$ cat config.mk
export PLATFORM = asap7
export DESIGN_NAME = instr_fetch_buffer_flat
export DESIGN_NICKNAME = d
export VERILOG_FILES = /design/src/rtl/riscv_pkg.sv /design/src/rtl/instr_fetch_buffer_if.sv /design/src/rtl/instr_fetch_buffer_fetch_fifo.sv /design/src/rtl/instr_fetch_buffer.sv /design/src/flat_wrapper.sv
export SDC_FILE = /design/constraint.sdc
export NUM_CORES = 1
export LEC_CHECK = 0
export BUFFER_PORTS_ARGS = -buffer_cell BUFx2_ASAP7_75t_R
export CAP_MARGIN = 20
export CORE_MARGIN = 3
export CORE_UTILIZATION = 50
export CORNER = BC
export CTS_CLUSTER_SIZE = 16
export DETAILED_ROUTE_END_ITERATION = 10
export PLACE_DENSITY_LB_ADDON = 0.25
export SLEW_MARGIN = 5
export SYNTH_ARGS = -nofsm -noshare
export SYNTH_HDL_FRONTEND = slang
export SYNTH_SLANG_ARGS = --single-unit
$ cat constraint.sdc
# times in ps, capacitances in fF
create_clock -name clk -period 290 [get_ports clk]
set_input_delay 43.5 -clock clk [delete_from_list [all_inputs] [get_ports clk]]
set_output_delay 43.5 -clock clk [all_outputs]
set_load 5 [all_outputs]
$ cat src/rtl/riscv_pkg.sv
// ============================================================================
// Package    : riscv_pkg
// Description: XLEN-independent RISC-V constants and the fetch-queue entry type.
// Revision   : 1.0
// ============================================================================
`default_nettype none

package riscv_pkg;

    localparam int          ILEN             = 32;
    localparam logic [31:0] PC_STEP          = 32'd4;
    localparam logic [31:0] RESET_PC_DEFAULT = 32'h0000_0000;

    typedef struct packed {
        logic [31:0]     pc;
        logic [ILEN-1:0] instr;
    } fetch_entry_t;

    // Drops the low two bits so the address lands on a 32-bit instruction boundary.
    function automatic logic [31:0] word_align(input logic [31:0] addr);
        return {addr[31:2], 2'b00};
    endfunction

endpackage

`default_nettype wire

$ cat src/rtl/instr_fetch_buffer_if.sv
// ============================================================================
// Interface  : instr_fetch_buffer_if
// Description: Instruction-memory, redirect and decoder handshake bundle.
// Revision   : 1.0
// ============================================================================
`default_nettype none

interface instr_fetch_buffer_if;
    import riscv_pkg::*;

    logic            imem_req;
    logic [31:0]     imem_addr;
    logic [ILEN-1:0] imem_rdata;
    logic            redirect_en;
    logic [31:0]     redirect_addr;
    logic            instr_valid;
    logic            instr_ready;
    logic [ILEN-1:0] instr;
    logic [31:0]     instr_pc;

    modport master (
        output imem_req,
        output imem_addr,
        input  imem_rdata,
        input  redirect_en,
        input  redirect_addr,
        output instr_valid,
        input  instr_ready,
        output instr,
        output instr_pc
    );

    modport slave (
        input  imem_req,
        input  imem_addr,
        output imem_rdata,
        output redirect_en,
        output redirect_addr,
        input  instr_valid,
        output instr_ready,
        input  instr,
        input  instr_pc
    );

endinterface

`default_nettype wire

$ cat src/rtl/instr_fetch_buffer_fetch_fifo.sv
// ============================================================================
// Module     : fetch_fifo
// Description: Circular-buffer queue of {pc,instr} entries with flush.
// Revision   : 1.0
// ============================================================================
`default_nettype none

module fetch_fifo
    import riscv_pkg::*;
#(
    parameter int DEPTH = 4
) (
    input  wire logic                   clk,
    input  wire logic                   rst_n,
    input  wire logic                   flush,
    input  wire logic                   push,
    input  wire fetch_entry_t           push_data,
    input  wire logic                   pop,
    output fetch_entry_t                head,
    output logic [$clog2(DEPTH):0]      count
);

    localparam int             AW      = $clog2(DEPTH);
    localparam logic [AW:0]    DEPTH_C = (AW+1)'(DEPTH);
    localparam logic [AW:0]    CNT_ONE = (AW+1)'(1);
    localparam logic [AW-1:0]  PTR_ONE = AW'(1);

    fetch_entry_t  mem_q [DEPTH];
    fetch_entry_t  mem_d [DEPTH];
    logic [AW-1:0] wr_ptr_q, wr_ptr_d;
    logic [AW-1:0] rd_ptr_q, rd_ptr_d;
    logic [AW:0]   count_q,  count_d;

    logic full;
    logic empty;
    logic do_push;
    logic do_pop;

    assign full    = (count_q == DEPTH_C);
    assign empty   = (count_q == '0);
    // A push into a full queue is legal only when the head leaves the same cycle.
    assign do_push = push && (!full || pop);
    assign do_pop  = pop && !empty;

    always_comb begin
        mem_d    = mem_q;
        wr_ptr_d = wr_ptr_q;
        rd_ptr_d = rd_ptr_q;
        count_d  = count_q;
        if (flush) begin
            wr_ptr_d = '0;
            rd_ptr_d = '0;
            count_d  = '0;
        end else begin
            if (do_push) begin
                mem_d[wr_ptr_q] = push_data;
                wr_ptr_d        = wr_ptr_q + PTR_ONE;
            end
            if (do_pop) begin
                rd_ptr_d = rd_ptr_q + PTR_ONE;
            end
            case ({do_push, do_pop})
                2'b10:   count_d = count_q + CNT_ONE;
                2'b01:   count_d = count_q - CNT_ONE;
                default: count_d = count_q;
            endcase
        end
    end

    always_ff @(posedge clk or negedge rst_n) begin
        if (!rst_n) begin
            for (int i = 0; i < DEPTH; i++) begin
                mem_q[i] <= '0;
            end
            wr_ptr_q <= '0;
            rd_ptr_q <= '0;
            count_q  <= '0;
        end else begin
            mem_q    <= mem_d;
            wr_ptr_q <= wr_ptr_d;
            rd_ptr_q <= rd_ptr_d;
            count_q  <= count_d;
        end
    end

    assign head  = mem_q[rd_ptr_q];
    assign count = count_q;

endmodule

`default_nettype wire

$ cat src/rtl/instr_fetch_buffer.sv
// ============================================================================
// Module     : instr_fetch_buffer
// Description: Sequential instruction prefetcher feeding a decoder queue.
//              FETCH_MISALIGN_CHECK_EN adds a sticky misalign_err output.
// Revision   : 1.0
// ============================================================================
`default_nettype none

module instr_fetch_buffer
    import riscv_pkg::*;
#(
    parameter int          DEPTH    = 4,
    parameter logic [31:0] RESET_PC = RESET_PC_DEFAULT
) (
    input  wire logic              clk,
    input  wire logic              rst_n,
    instr_fetch_buffer_if.master   bus
`ifdef FETCH_MISALIGN_CHECK_EN
    ,
    output logic                   misalign_err
`endif
);

    localparam int            CW      = $clog2(DEPTH) + 1;
    localparam logic [CW-1:0] DEPTH_C = CW'(DEPTH);

    logic [31:0]   pc_q, pc_d;
    logic          inflight_q, inflight_d;
    logic [31:0]   inflight_pc_q, inflight_pc_d;

    logic [CW-1:0] fifo_count;
    fetch_entry_t  fifo_head;
    fetch_entry_t  fifo_push_data;
    logic          fifo_push;
    logic          fifo_pop;
    logic [CW-1:0] occupancy;
    logic          fetch_req;
    logic [31:0]   redirect_target;

`ifdef FETCH_MISALIGN_CHECK_EN
    logic misalign_err_q, misalign_err_d;

    assign redirect_target = word_align(bus.redirect_addr);

    always_comb begin
        misalign_err_d = misalign_err_q;
        if (bus.redirect_en && (bus.redirect_addr[1:0] != 2'b00)) begin
            misalign_err_d = 1'b1;
        end
    end

    always_ff @(posedge clk or negedge rst_n) begin
        if (!rst_n) begin
            misalign_err_q <= 1'b0;
        end else begin
            misalign_err_q <= misalign_err_d;
        end
    end

    assign misalign_err = misalign_err_q;
`else
    assign redirect_target = bus.redirect_addr;
`endif

    // Counting the in-flight slot guarantees every returning word has a home.
    assign occupancy = fifo_count + {{(CW-1){1'b0}}, inflight_q};
    assign fetch_req = rst_n && !bus.redirect_en && (occupancy < DEPTH_C);

    always_comb begin
        pc_d          = pc_q;
        inflight_pc_d = inflight_pc_q;
        inflight_d    = fetch_req;
        if (bus.redirect_en) begin
            pc_d = redirect_target;
        end else if (fetch_req) begin
            pc_d          = pc_q + PC_STEP;
            inflight_pc_d = pc_q;
        end
    end

    always_ff @(posedge clk or negedge rst_n) begin
        if (!rst_n) begin
            pc_q          <= RESET_PC;
            inflight_q    <= 1'b0;
            inflight_pc_q <= '0;
        end else begin
            pc_q          <= pc_d;
            inflight_q    <= inflight_d;
            inflight_pc_q <= inflight_pc_d;
        end
    end

    // A response landing in a redirect cycle belongs to the abandoned path.
    assign fifo_push          = inflight_q && !bus.redirect_en;
    assign fifo_pop           = bus.instr_valid && bus.instr_ready;
    assign fifo_push_data.pc    = inflight_pc_q;
    assign fifo_push_data.instr = bus.imem_rdata;

    fetch_fifo #(
        .DEPTH (DEPTH)
    ) u_fetch_fifo (
        .clk       (clk),
        .rst_n     (rst_n),
        .flush     (bus.redirect_en),
        .push      (fifo_push),
        .push_data (fifo_push_data),
        .pop       (fifo_pop),
        .head      (fifo_head),
        .count     (fifo_count)
    );

    assign bus.imem_req    = fetch_req;
    assign bus.imem_addr   = pc_q;
    assign bus.instr_valid = (fifo_count != '0);
    assign bus.instr       = bus.instr_valid ? fifo_head.instr : '0;
    assign bus.instr_pc    = bus.instr_valid ? fifo_head.pc    : '0;

endmodule

`default_nettype wire

$ cat src/flat_wrapper.sv
// flat-port wrapper written by rule: the top's interface ports become plain ports
module instr_fetch_buffer_flat import riscv_pkg::*;
#(
    parameter int          DEPTH    = 4,
    parameter logic [31:0] RESET_PC = RESET_PC_DEFAULT
)
  (clk, rst_n, bus_imem_req, bus_imem_addr, bus_imem_rdata, bus_redirect_en, bus_redirect_addr, bus_instr_valid, bus_instr_ready, bus_instr, bus_instr_pc);
  instr_fetch_buffer_if bus_i ();
  input  wire logic clk;
  input  wire logic rst_n;
  output wire logic [$bits(bus_i.imem_req)-1:0] bus_imem_req;
  output wire logic [$bits(bus_i.imem_addr)-1:0] bus_imem_addr;
  input wire logic [$bits(bus_i.imem_rdata)-1:0] bus_imem_rdata;
  input wire logic [$bits(bus_i.redirect_en)-1:0] bus_redirect_en;
  input wire logic [$bits(bus_i.redirect_addr)-1:0] bus_redirect_addr;
  output wire logic [$bits(bus_i.instr_valid)-1:0] bus_instr_valid;
  input wire logic [$bits(bus_i.instr_ready)-1:0] bus_instr_ready;
  output wire logic [$bits(bus_i.instr)-1:0] bus_instr;
  output wire logic [$bits(bus_i.instr_pc)-1:0] bus_instr_pc;
  assign bus_imem_req = bus_i.imem_req;
  assign bus_imem_addr = bus_i.imem_addr;
  assign bus_i.imem_rdata = bus_imem_rdata;
  assign bus_i.redirect_en = bus_redirect_en;
  assign bus_i.redirect_addr = bus_redirect_addr;
  assign bus_instr_valid = bus_i.instr_valid;
  assign bus_i.instr_ready = bus_instr_ready;
  assign bus_instr = bus_i.instr;
  assign bus_instr_pc = bus_i.instr_pc;
  instr_fetch_buffer #(.DEPTH(DEPTH), .RESET_PC(RESET_PC)) u_core (.clk(clk), .rst_n(rst_n), .bus(bus_i));
endmodule
## After elaboration in Yosys (flattened, before gate mapping)

Index checks and enable logic that the tools add are counted.

| word-level totals | value |
|---|---|
| bits in registers | 328 |
| input bits | 68 |
| output and inout port bits | 98 |
| logic and storage cells | 65 |

| operators by class | value |
|---|---|
| add/sub/neg operators | 6 |
| order comparisons | 4 |
| eq/ne operators | 3 |
| muxes and demuxes | 16 |
| bitwise logic cells | 3 |
| reduce and logical (&&, ||, !) cells | 19 |

Operator list:

| kind | number |
|---|---|
| bitwise mux 256 bit | 1 |
| 2-to-1 mux 64 bit | 3 |
| binary-select mux 64 bit (select 2 bit) | 1 |
| demux 64 bit (select 2 bit) | 1 |
| 2-to-1 mux 32 bit | 4 |
| adder 32 x 3 -> 32 bit, second input constant | 1 |
| 2-to-1 mux 2 bit | 4 |
| logical AND 1 bit | 7 |
| >= comparator 3 bit, second input constant | 2 |
| inverter 2 -> 3 bit | 2 |
| one-hot mux 3 bit (2 select lines) | 1 |
| nonzero test 2 bit | 3 |
| nonzero test 3 bit | 2 |
| adder 2 x 1 -> 2 bit, second input constant | 2 |
| AND reduction 2 bit | 2 |
| adder 3 x 1 -> 3 bit | 1 |
| adder 3 x 1 -> 3 bit, second input constant | 1 |
| equality test 3 bit, second input constant | 1 |
| logical NOT 1 bit | 3 |
| logical NOT 3 bit | 1 |
| less-than comparator 3 x 1 -> 1 bit, second input constant | 1 |
| less-than comparator 3 bit, second input constant | 1 |
| 2-to-1 mux 3 bit | 1 |
| subtractor 3 x 1 -> 3 bit, second input constant | 1 |
| other kinds (4) | 4 |

## Longest topological paths before layout

| logic depth | value |
|---|---|
| depth after elaboration | 7 |
| gate-level depth with buffers | 10 |
| gate-level depth less buffers | 6 |

## Cells and area by module

A second synthesis with hierarchy kept.

| second synthesis, totals | value |
|---|---|
| cell total of the unflattened synthesis | 1914 |
| area total of the unflattened synthesis | 261.784 sq um |

Modules (own cells, without submodules):

| module | times used | cells an instance | area an instance (sq um) | seq. area each (sq um) |
|---|---|---|---|---|
| fetch_fifo | 1 | 1458 | 203.668 | 99.698 |
| instr_fetch_buffer | 1 | 456 | 58.116 | 24.640 |

## Least setup slack after synthesis

No wires, ideal clock.

| timing path | value |
|---|---|
| path type | flip-flop to flip-flop |
| from | register u_core.u_fetch_fifo.count_q[2], in the netlist u_core.u_fetch_fifo.count[2] |
| to | register u_core.pc_q[19], in the netlist u_core.bus.imem_addr[19] |
| library setup time | 14.7 ps |
| data arrival time | 211.7 ps |
| data required time | 275.3 ps |
| slack | 63.7 ps |
| stages on the path, launching flop included | 10 |
| buffers on the path | 3 |
| period minus slack after synthesis | 226.3 ps |
| cell sequence | DFFASRHQNx1 > INVx1 > XNOR2x2 > OR2x2 > BUFx6f > INVx2 > BUFx6f > BUFx12f > AO21x1 > AO21x2 |

| on the way | value |
|---|---|
| word-level cells in the longest chain between the ends | 4 |

RTL lines:

| item | RTL line | source |
|---|---|---|
| start: declaration | instr_fetch_buffer_fetch_fifo.sv:32 | `logic [AW:0] count_q, count_d;` |
| start signal: assignment | instr_fetch_buffer_fetch_fifo.sv:82 | `count_q <= count_d;` |
| adder 3 x 1 -> 3 bit | instr_fetch_buffer.sv:66 | `assign occupancy = fifo_count + {{(CW-1){1'b0}}, inflight_q};` |
| less-than comparator 3 bit | instr_fetch_buffer.sv:67 | `assign fetch_req = rst_n && !bus.redirect_en && (occupancy < DEPTH_C);` |
| logical AND 1 bit | instr_fetch_buffer.sv:67 |  |
| named net bus_imem_req | flat_wrapper.sv:11 | `output wire logic [$bits(bus_i.imem_req)-1:0] bus_imem_req;` |
| nonzero test 2 bit (no source line) | - |  |
| end signal: assignment | instr_fetch_buffer.sv:87 | `pc_q <= pc_d;` |
| end: declaration | instr_fetch_buffer.sv:27 | `logic [31:0] pc_q, pc_d;` |

The timed path passes the listed nets, and every way through them passes these cells.
A chain may end at the register's enable or synchronous reset.

## Worst setup path after layout

| timing path | value |
|---|---|
| from | register u_core.u_fetch_fifo.rd_ptr_q[0] |
| to | output bus_instr_pc[8] |

| on the way | value |
|---|---|
| word-level cells in the longest chain between the ends | 5 |

RTL lines:

| item | RTL line | source |
|---|---|---|
| start: declaration | instr_fetch_buffer_fetch_fifo.sv:31 | `logic [AW-1:0] rd_ptr_q, rd_ptr_d;` |
| start signal: assignment | instr_fetch_buffer_fetch_fifo.sv:81 | `rd_ptr_q <= rd_ptr_d;` |
| inverter 2 -> 3 bit (implied by the code) | instr_fetch_buffer_fetch_fifo.sv:86 | `assign head = mem_q[rd_ptr_q];` |
| binary-select mux 64 bit (select 2 bit) | instr_fetch_buffer_fetch_fifo.sv:86 |  |
| 2-to-1 mux 64 bit (implied by the code) (2 in a row) | instr_fetch_buffer_fetch_fifo.sv:86 |  |
| 2-to-1 mux 32 bit | instr_fetch_buffer.sv:116 | `assign bus.instr_pc = bus.instr_valid ? fifo_head.pc : '0;` |
| end: declaration | flat_wrapper.sv:19 | `output wire logic [$bits(bus_i.instr_pc)-1:0] bus_instr_pc;` |

No other way between the ends. The select of a mux whose other input is x is not followed.

==> flow_summary.ini <==
[cts]
cts.htree.levels = 1
clk_latency_ps = 73
cts_sinks = 328
numCtsBuffers = 24
cts_root_buffer = BUFx8
cts_tree = built
clk_pin_slew_ps = 11
cts.path.max_buffers = 3

[detailed_routing]
num_vias = 18500
antenna_left = 0
wirelength_um = 6190
viasPerCell = 7.51
wl_per_cell_um = 2.51
drc = 0
dr.pass1.iters = 4
drtIter0Drc = 501

[sta]
skew_ps = 8.37
finalHoldViolCount = 0
tightest_slew_ps = 242
setup_tns_ps = -2.65
setup_slack_ps = -1.39
timing.fmax_mhz = 3430
rsz0062_at_grt = true
finalCriticalPeriod_ps = 291
relSlewSlack_pct = 24.5
final-setup-viol-count = 3
drv_slew = 0
finalCritPeriodShare_pct = 100

[worst_hold_path]
min-delay-start = bus_imem_rdata[28]
hold_path_class = in -> reg

[floorplanning]
io_pins = 166
dieArea_um2 = 799
rows = 81
die_w_um = 28.3
initial_core_util_pct = 51.1
core_um2 = 485
die_height_um = 28.3

[finish]
layout-drive-gt1-share_pct = 38.7
antennaDiodeCount = 0
nets = 2370
area_delta_synth_final_pct = 23.0
n_fill_cell = 2416
final_util_pct = 62.8

[placed_design]
hpwl_um = 3760
dp_slack_ps = 29.5
gp_congestion = 0.551
port_buffers = 165

[run_status]
outcome = finished, violations left
failed_checks = negative setup slack

[power]
p_per_area_mw_per_mm2 = 15500
power.leakage_uw = 0.180
ir_worst_vdd_v = 0.00683
total_power_uw = 4720

[logic_synthesis]
synth-seq-cells = 328
synth_cell_types = 37
ys_warn_count = 1
syn_avg_cell_area_um2 = 0.144
synth_flop_cell = DFFASRHQNx1
syn_inst = 1718
synth-seq-area-share_pct = 50.1
syn_area_um2 = 248
ys_async_sr_fraction_pct = 100

[worst_setup_path]
criticalPathCategory = reg -> out
crit_arrival_ps = 248
crit_start = u_core.u_fetch_fifo.rd_ptr_q[0]$_DFFE_PN0P_
cp.required_ps = 247
rr_startpoint = u_core.bus.imem_addr[2]$_DFFE_PN0P_
worstRegToRegCells = 5
cp-end-kind = output port
crit_path_start_kind = register
cp_max_fo = 8
regToRegEndpoint = u_core.bus.imem_addr[21]$_DFFE_PN0P_
r2r_slack_ps = 31
critPathCapture = bus_instr_pc[8]

[global_routing]
grt_start_max_net_pins = 132
grt_overflow = 0
grt_pass1_vias = 16000
grt_first_pass_wirelength_um = 9180
grt_usage_pct = 8.81

[run]
cap_viol_max_count = 0
-- through the flow --
step                cell area, um^2  hold WS (ps)  instances
detailed placement              274          39.8       2288
CTS                             297         0.312       2442
finish                          305          2.94       2464
global route                    305        0.0411       2464
floorplan                       262          26.6       2045
global placement                274          39.4       2288
-- power by group --
group,switching (uW),internal [uW],leakage [uW],total [uW]
combinational,614,683,0.134,1300
sequential,242,1820,0.0383,2060
clock,612,745,0.00773,1360
total,1470,3250,0.180,4720
-- sequential cells by signal, indices dropped and copies added (netlist names) --
signal / cells
u_core.inflight_q: 1
u_core.bus.imem_addr: 32
u_core.u_fetch_fifo.rd_ptr_q: 2
u_core.inflight_pc_q: 32
u_core.u_fetch_fifo.mem_q: 256
u_core.u_fetch_fifo.wr_ptr_q: 2
u_core.u_fetch_fifo.count: 3
-- cell families after synthesis --
| kind of cell | share of synthesized area, % |
|---|---|
| compound gates | 24.2 |
| xor+xnor | 0.323 |
| buf+inv | 7.26 |
| flops | 50.1 |
| other cells | 0.0176 |
| simple gates | 18.0 |
-- cell usage after synthesis, types with 2 or more instances --
master	instances	share of area [%]
NOR2x1	78	2.8
AND3x1	6	0.21
DFFASRHQNx1	328	50
AO21x2	15	0.62
OR2x2	7	0.25
AND4x1	4	0.16
OR2x4	2	0.094
OAI21x1	10	0.47
INVx1	179	3.2
AND2x2	133	4.7
AO32x1	19	0.89
OR5x1	4	0.19
BUFx6f	6	0.35
OR3x1	18	0.63
NOR3x1	4	0.26
OA211x2	134	6.3
NAND2x1	229	8.1
BUFx2	117	3.4
BUFx3	5	0.18
OA21x2	163	6.7
AO221x1	3	0.18
XNOR2x2	4	0.26
AOI21x1	68	3.2
AO21x1	155	5.5
AO222x2	3	0.21
OR4x1	12	0.49
OR3x2	2	0.082
-- cell type report --
class                           count  area [um^2]  share of cell area (%)
Tie cell                          328         14.3                    4.70
Inverter                          180         7.95                    2.61
Tap cell                          162         4.72                    1.55
Clock buffer                       25         7.58                    2.49
Sequential cell                   328          124                    40.8
Clock inverter                      1        0.321                   0.105
Timing Repair inverter              1       0.0875                  0.0287
Multi-Input combinational cell   1080          108                    35.3
Timing Repair Buffer              359         37.9                    12.4
-- how the worst min path moves through the flow --
stage	to	cells past startpoint
after floorplan	u_core.bus.imem_addr[0]$_DFFE_PN0P_	0
after global placement	u_core.u_fetch_fifo.mem_q[116]$_DFFE_PN0P_	1
after detailed placement	u_core.u_fetch_fifo.mem_q[106]$_DFFE_PN0P_	1
after CTS	u_core.u_fetch_fifo.mem_q[220]$_DFFE_PN0P_	3
after global routing	u_core.u_fetch_fifo.mem_q[92]$_DFFE_PN0P_	3
final	u_core.u_fetch_fifo.mem_q[92]$_DFFE_PN0P_	3
-- cells in the final DEF (no fill, tap or decap), types with 6 or more instances in the layout --
cell type    synthesis  routed
OR4x1               12      12
INVx1              179     179
BUFx3                5      49
AO21x2              15      15
AOI21x1             68      68
DFFASRHQNx1        328     328
BUFx2              117     204
OAI21x1             10      10
NAND2x1            229     196
BUFx12f              1      19
TIEHIx1              1     328
AND2x2             133     132
BUFx16f              0      27
BUFx6f               6      69
AO32x1              19      19
OA211x2            134     134
NAND2x2              0      33
BUFx4f               0       8
OR3x1               18      18
OA21x2             163     163
AO21x1             155     155
NOR2x1              78      78
OR2x2                7       6
-- layer usage --
layer | wire [um] | vias to the layer above | track usage [%] | part of all wire (%)
M4 | 867 | 130 | 3.01 | 14
M2 | 2190 | 10400 | 20.7 | 35
M3 | 2990 | 1429 | 17.9 | 48
M6 | 0 | 0 | 0 | 0
M5 | 139 | 0 | 1.27 | 2.2
M7 | 0 | - | 0 | 0
M1 | - | 6527 | - | -
-- worst max-delay path: stages, from the launching register on --
cell and delay [ps]:
DFFASRHQNx1 46, BUFx6f 19, BUFx6f 15, BUFx16f 15
NAND2x2 7, OA211x2 26, OA21x2 19, BUFx6f 15
-- what timing repair did --
item                                   CTS  global route
hold buffers                           105             0
endpoints found under the hold margin  195             0
setup buffers                            8            11
setup endpoints to repair               66            64
pin swaps                               21            20
resized for setup                       91           179
cloned                                  15            10
(Power assumes the default switching activity.)
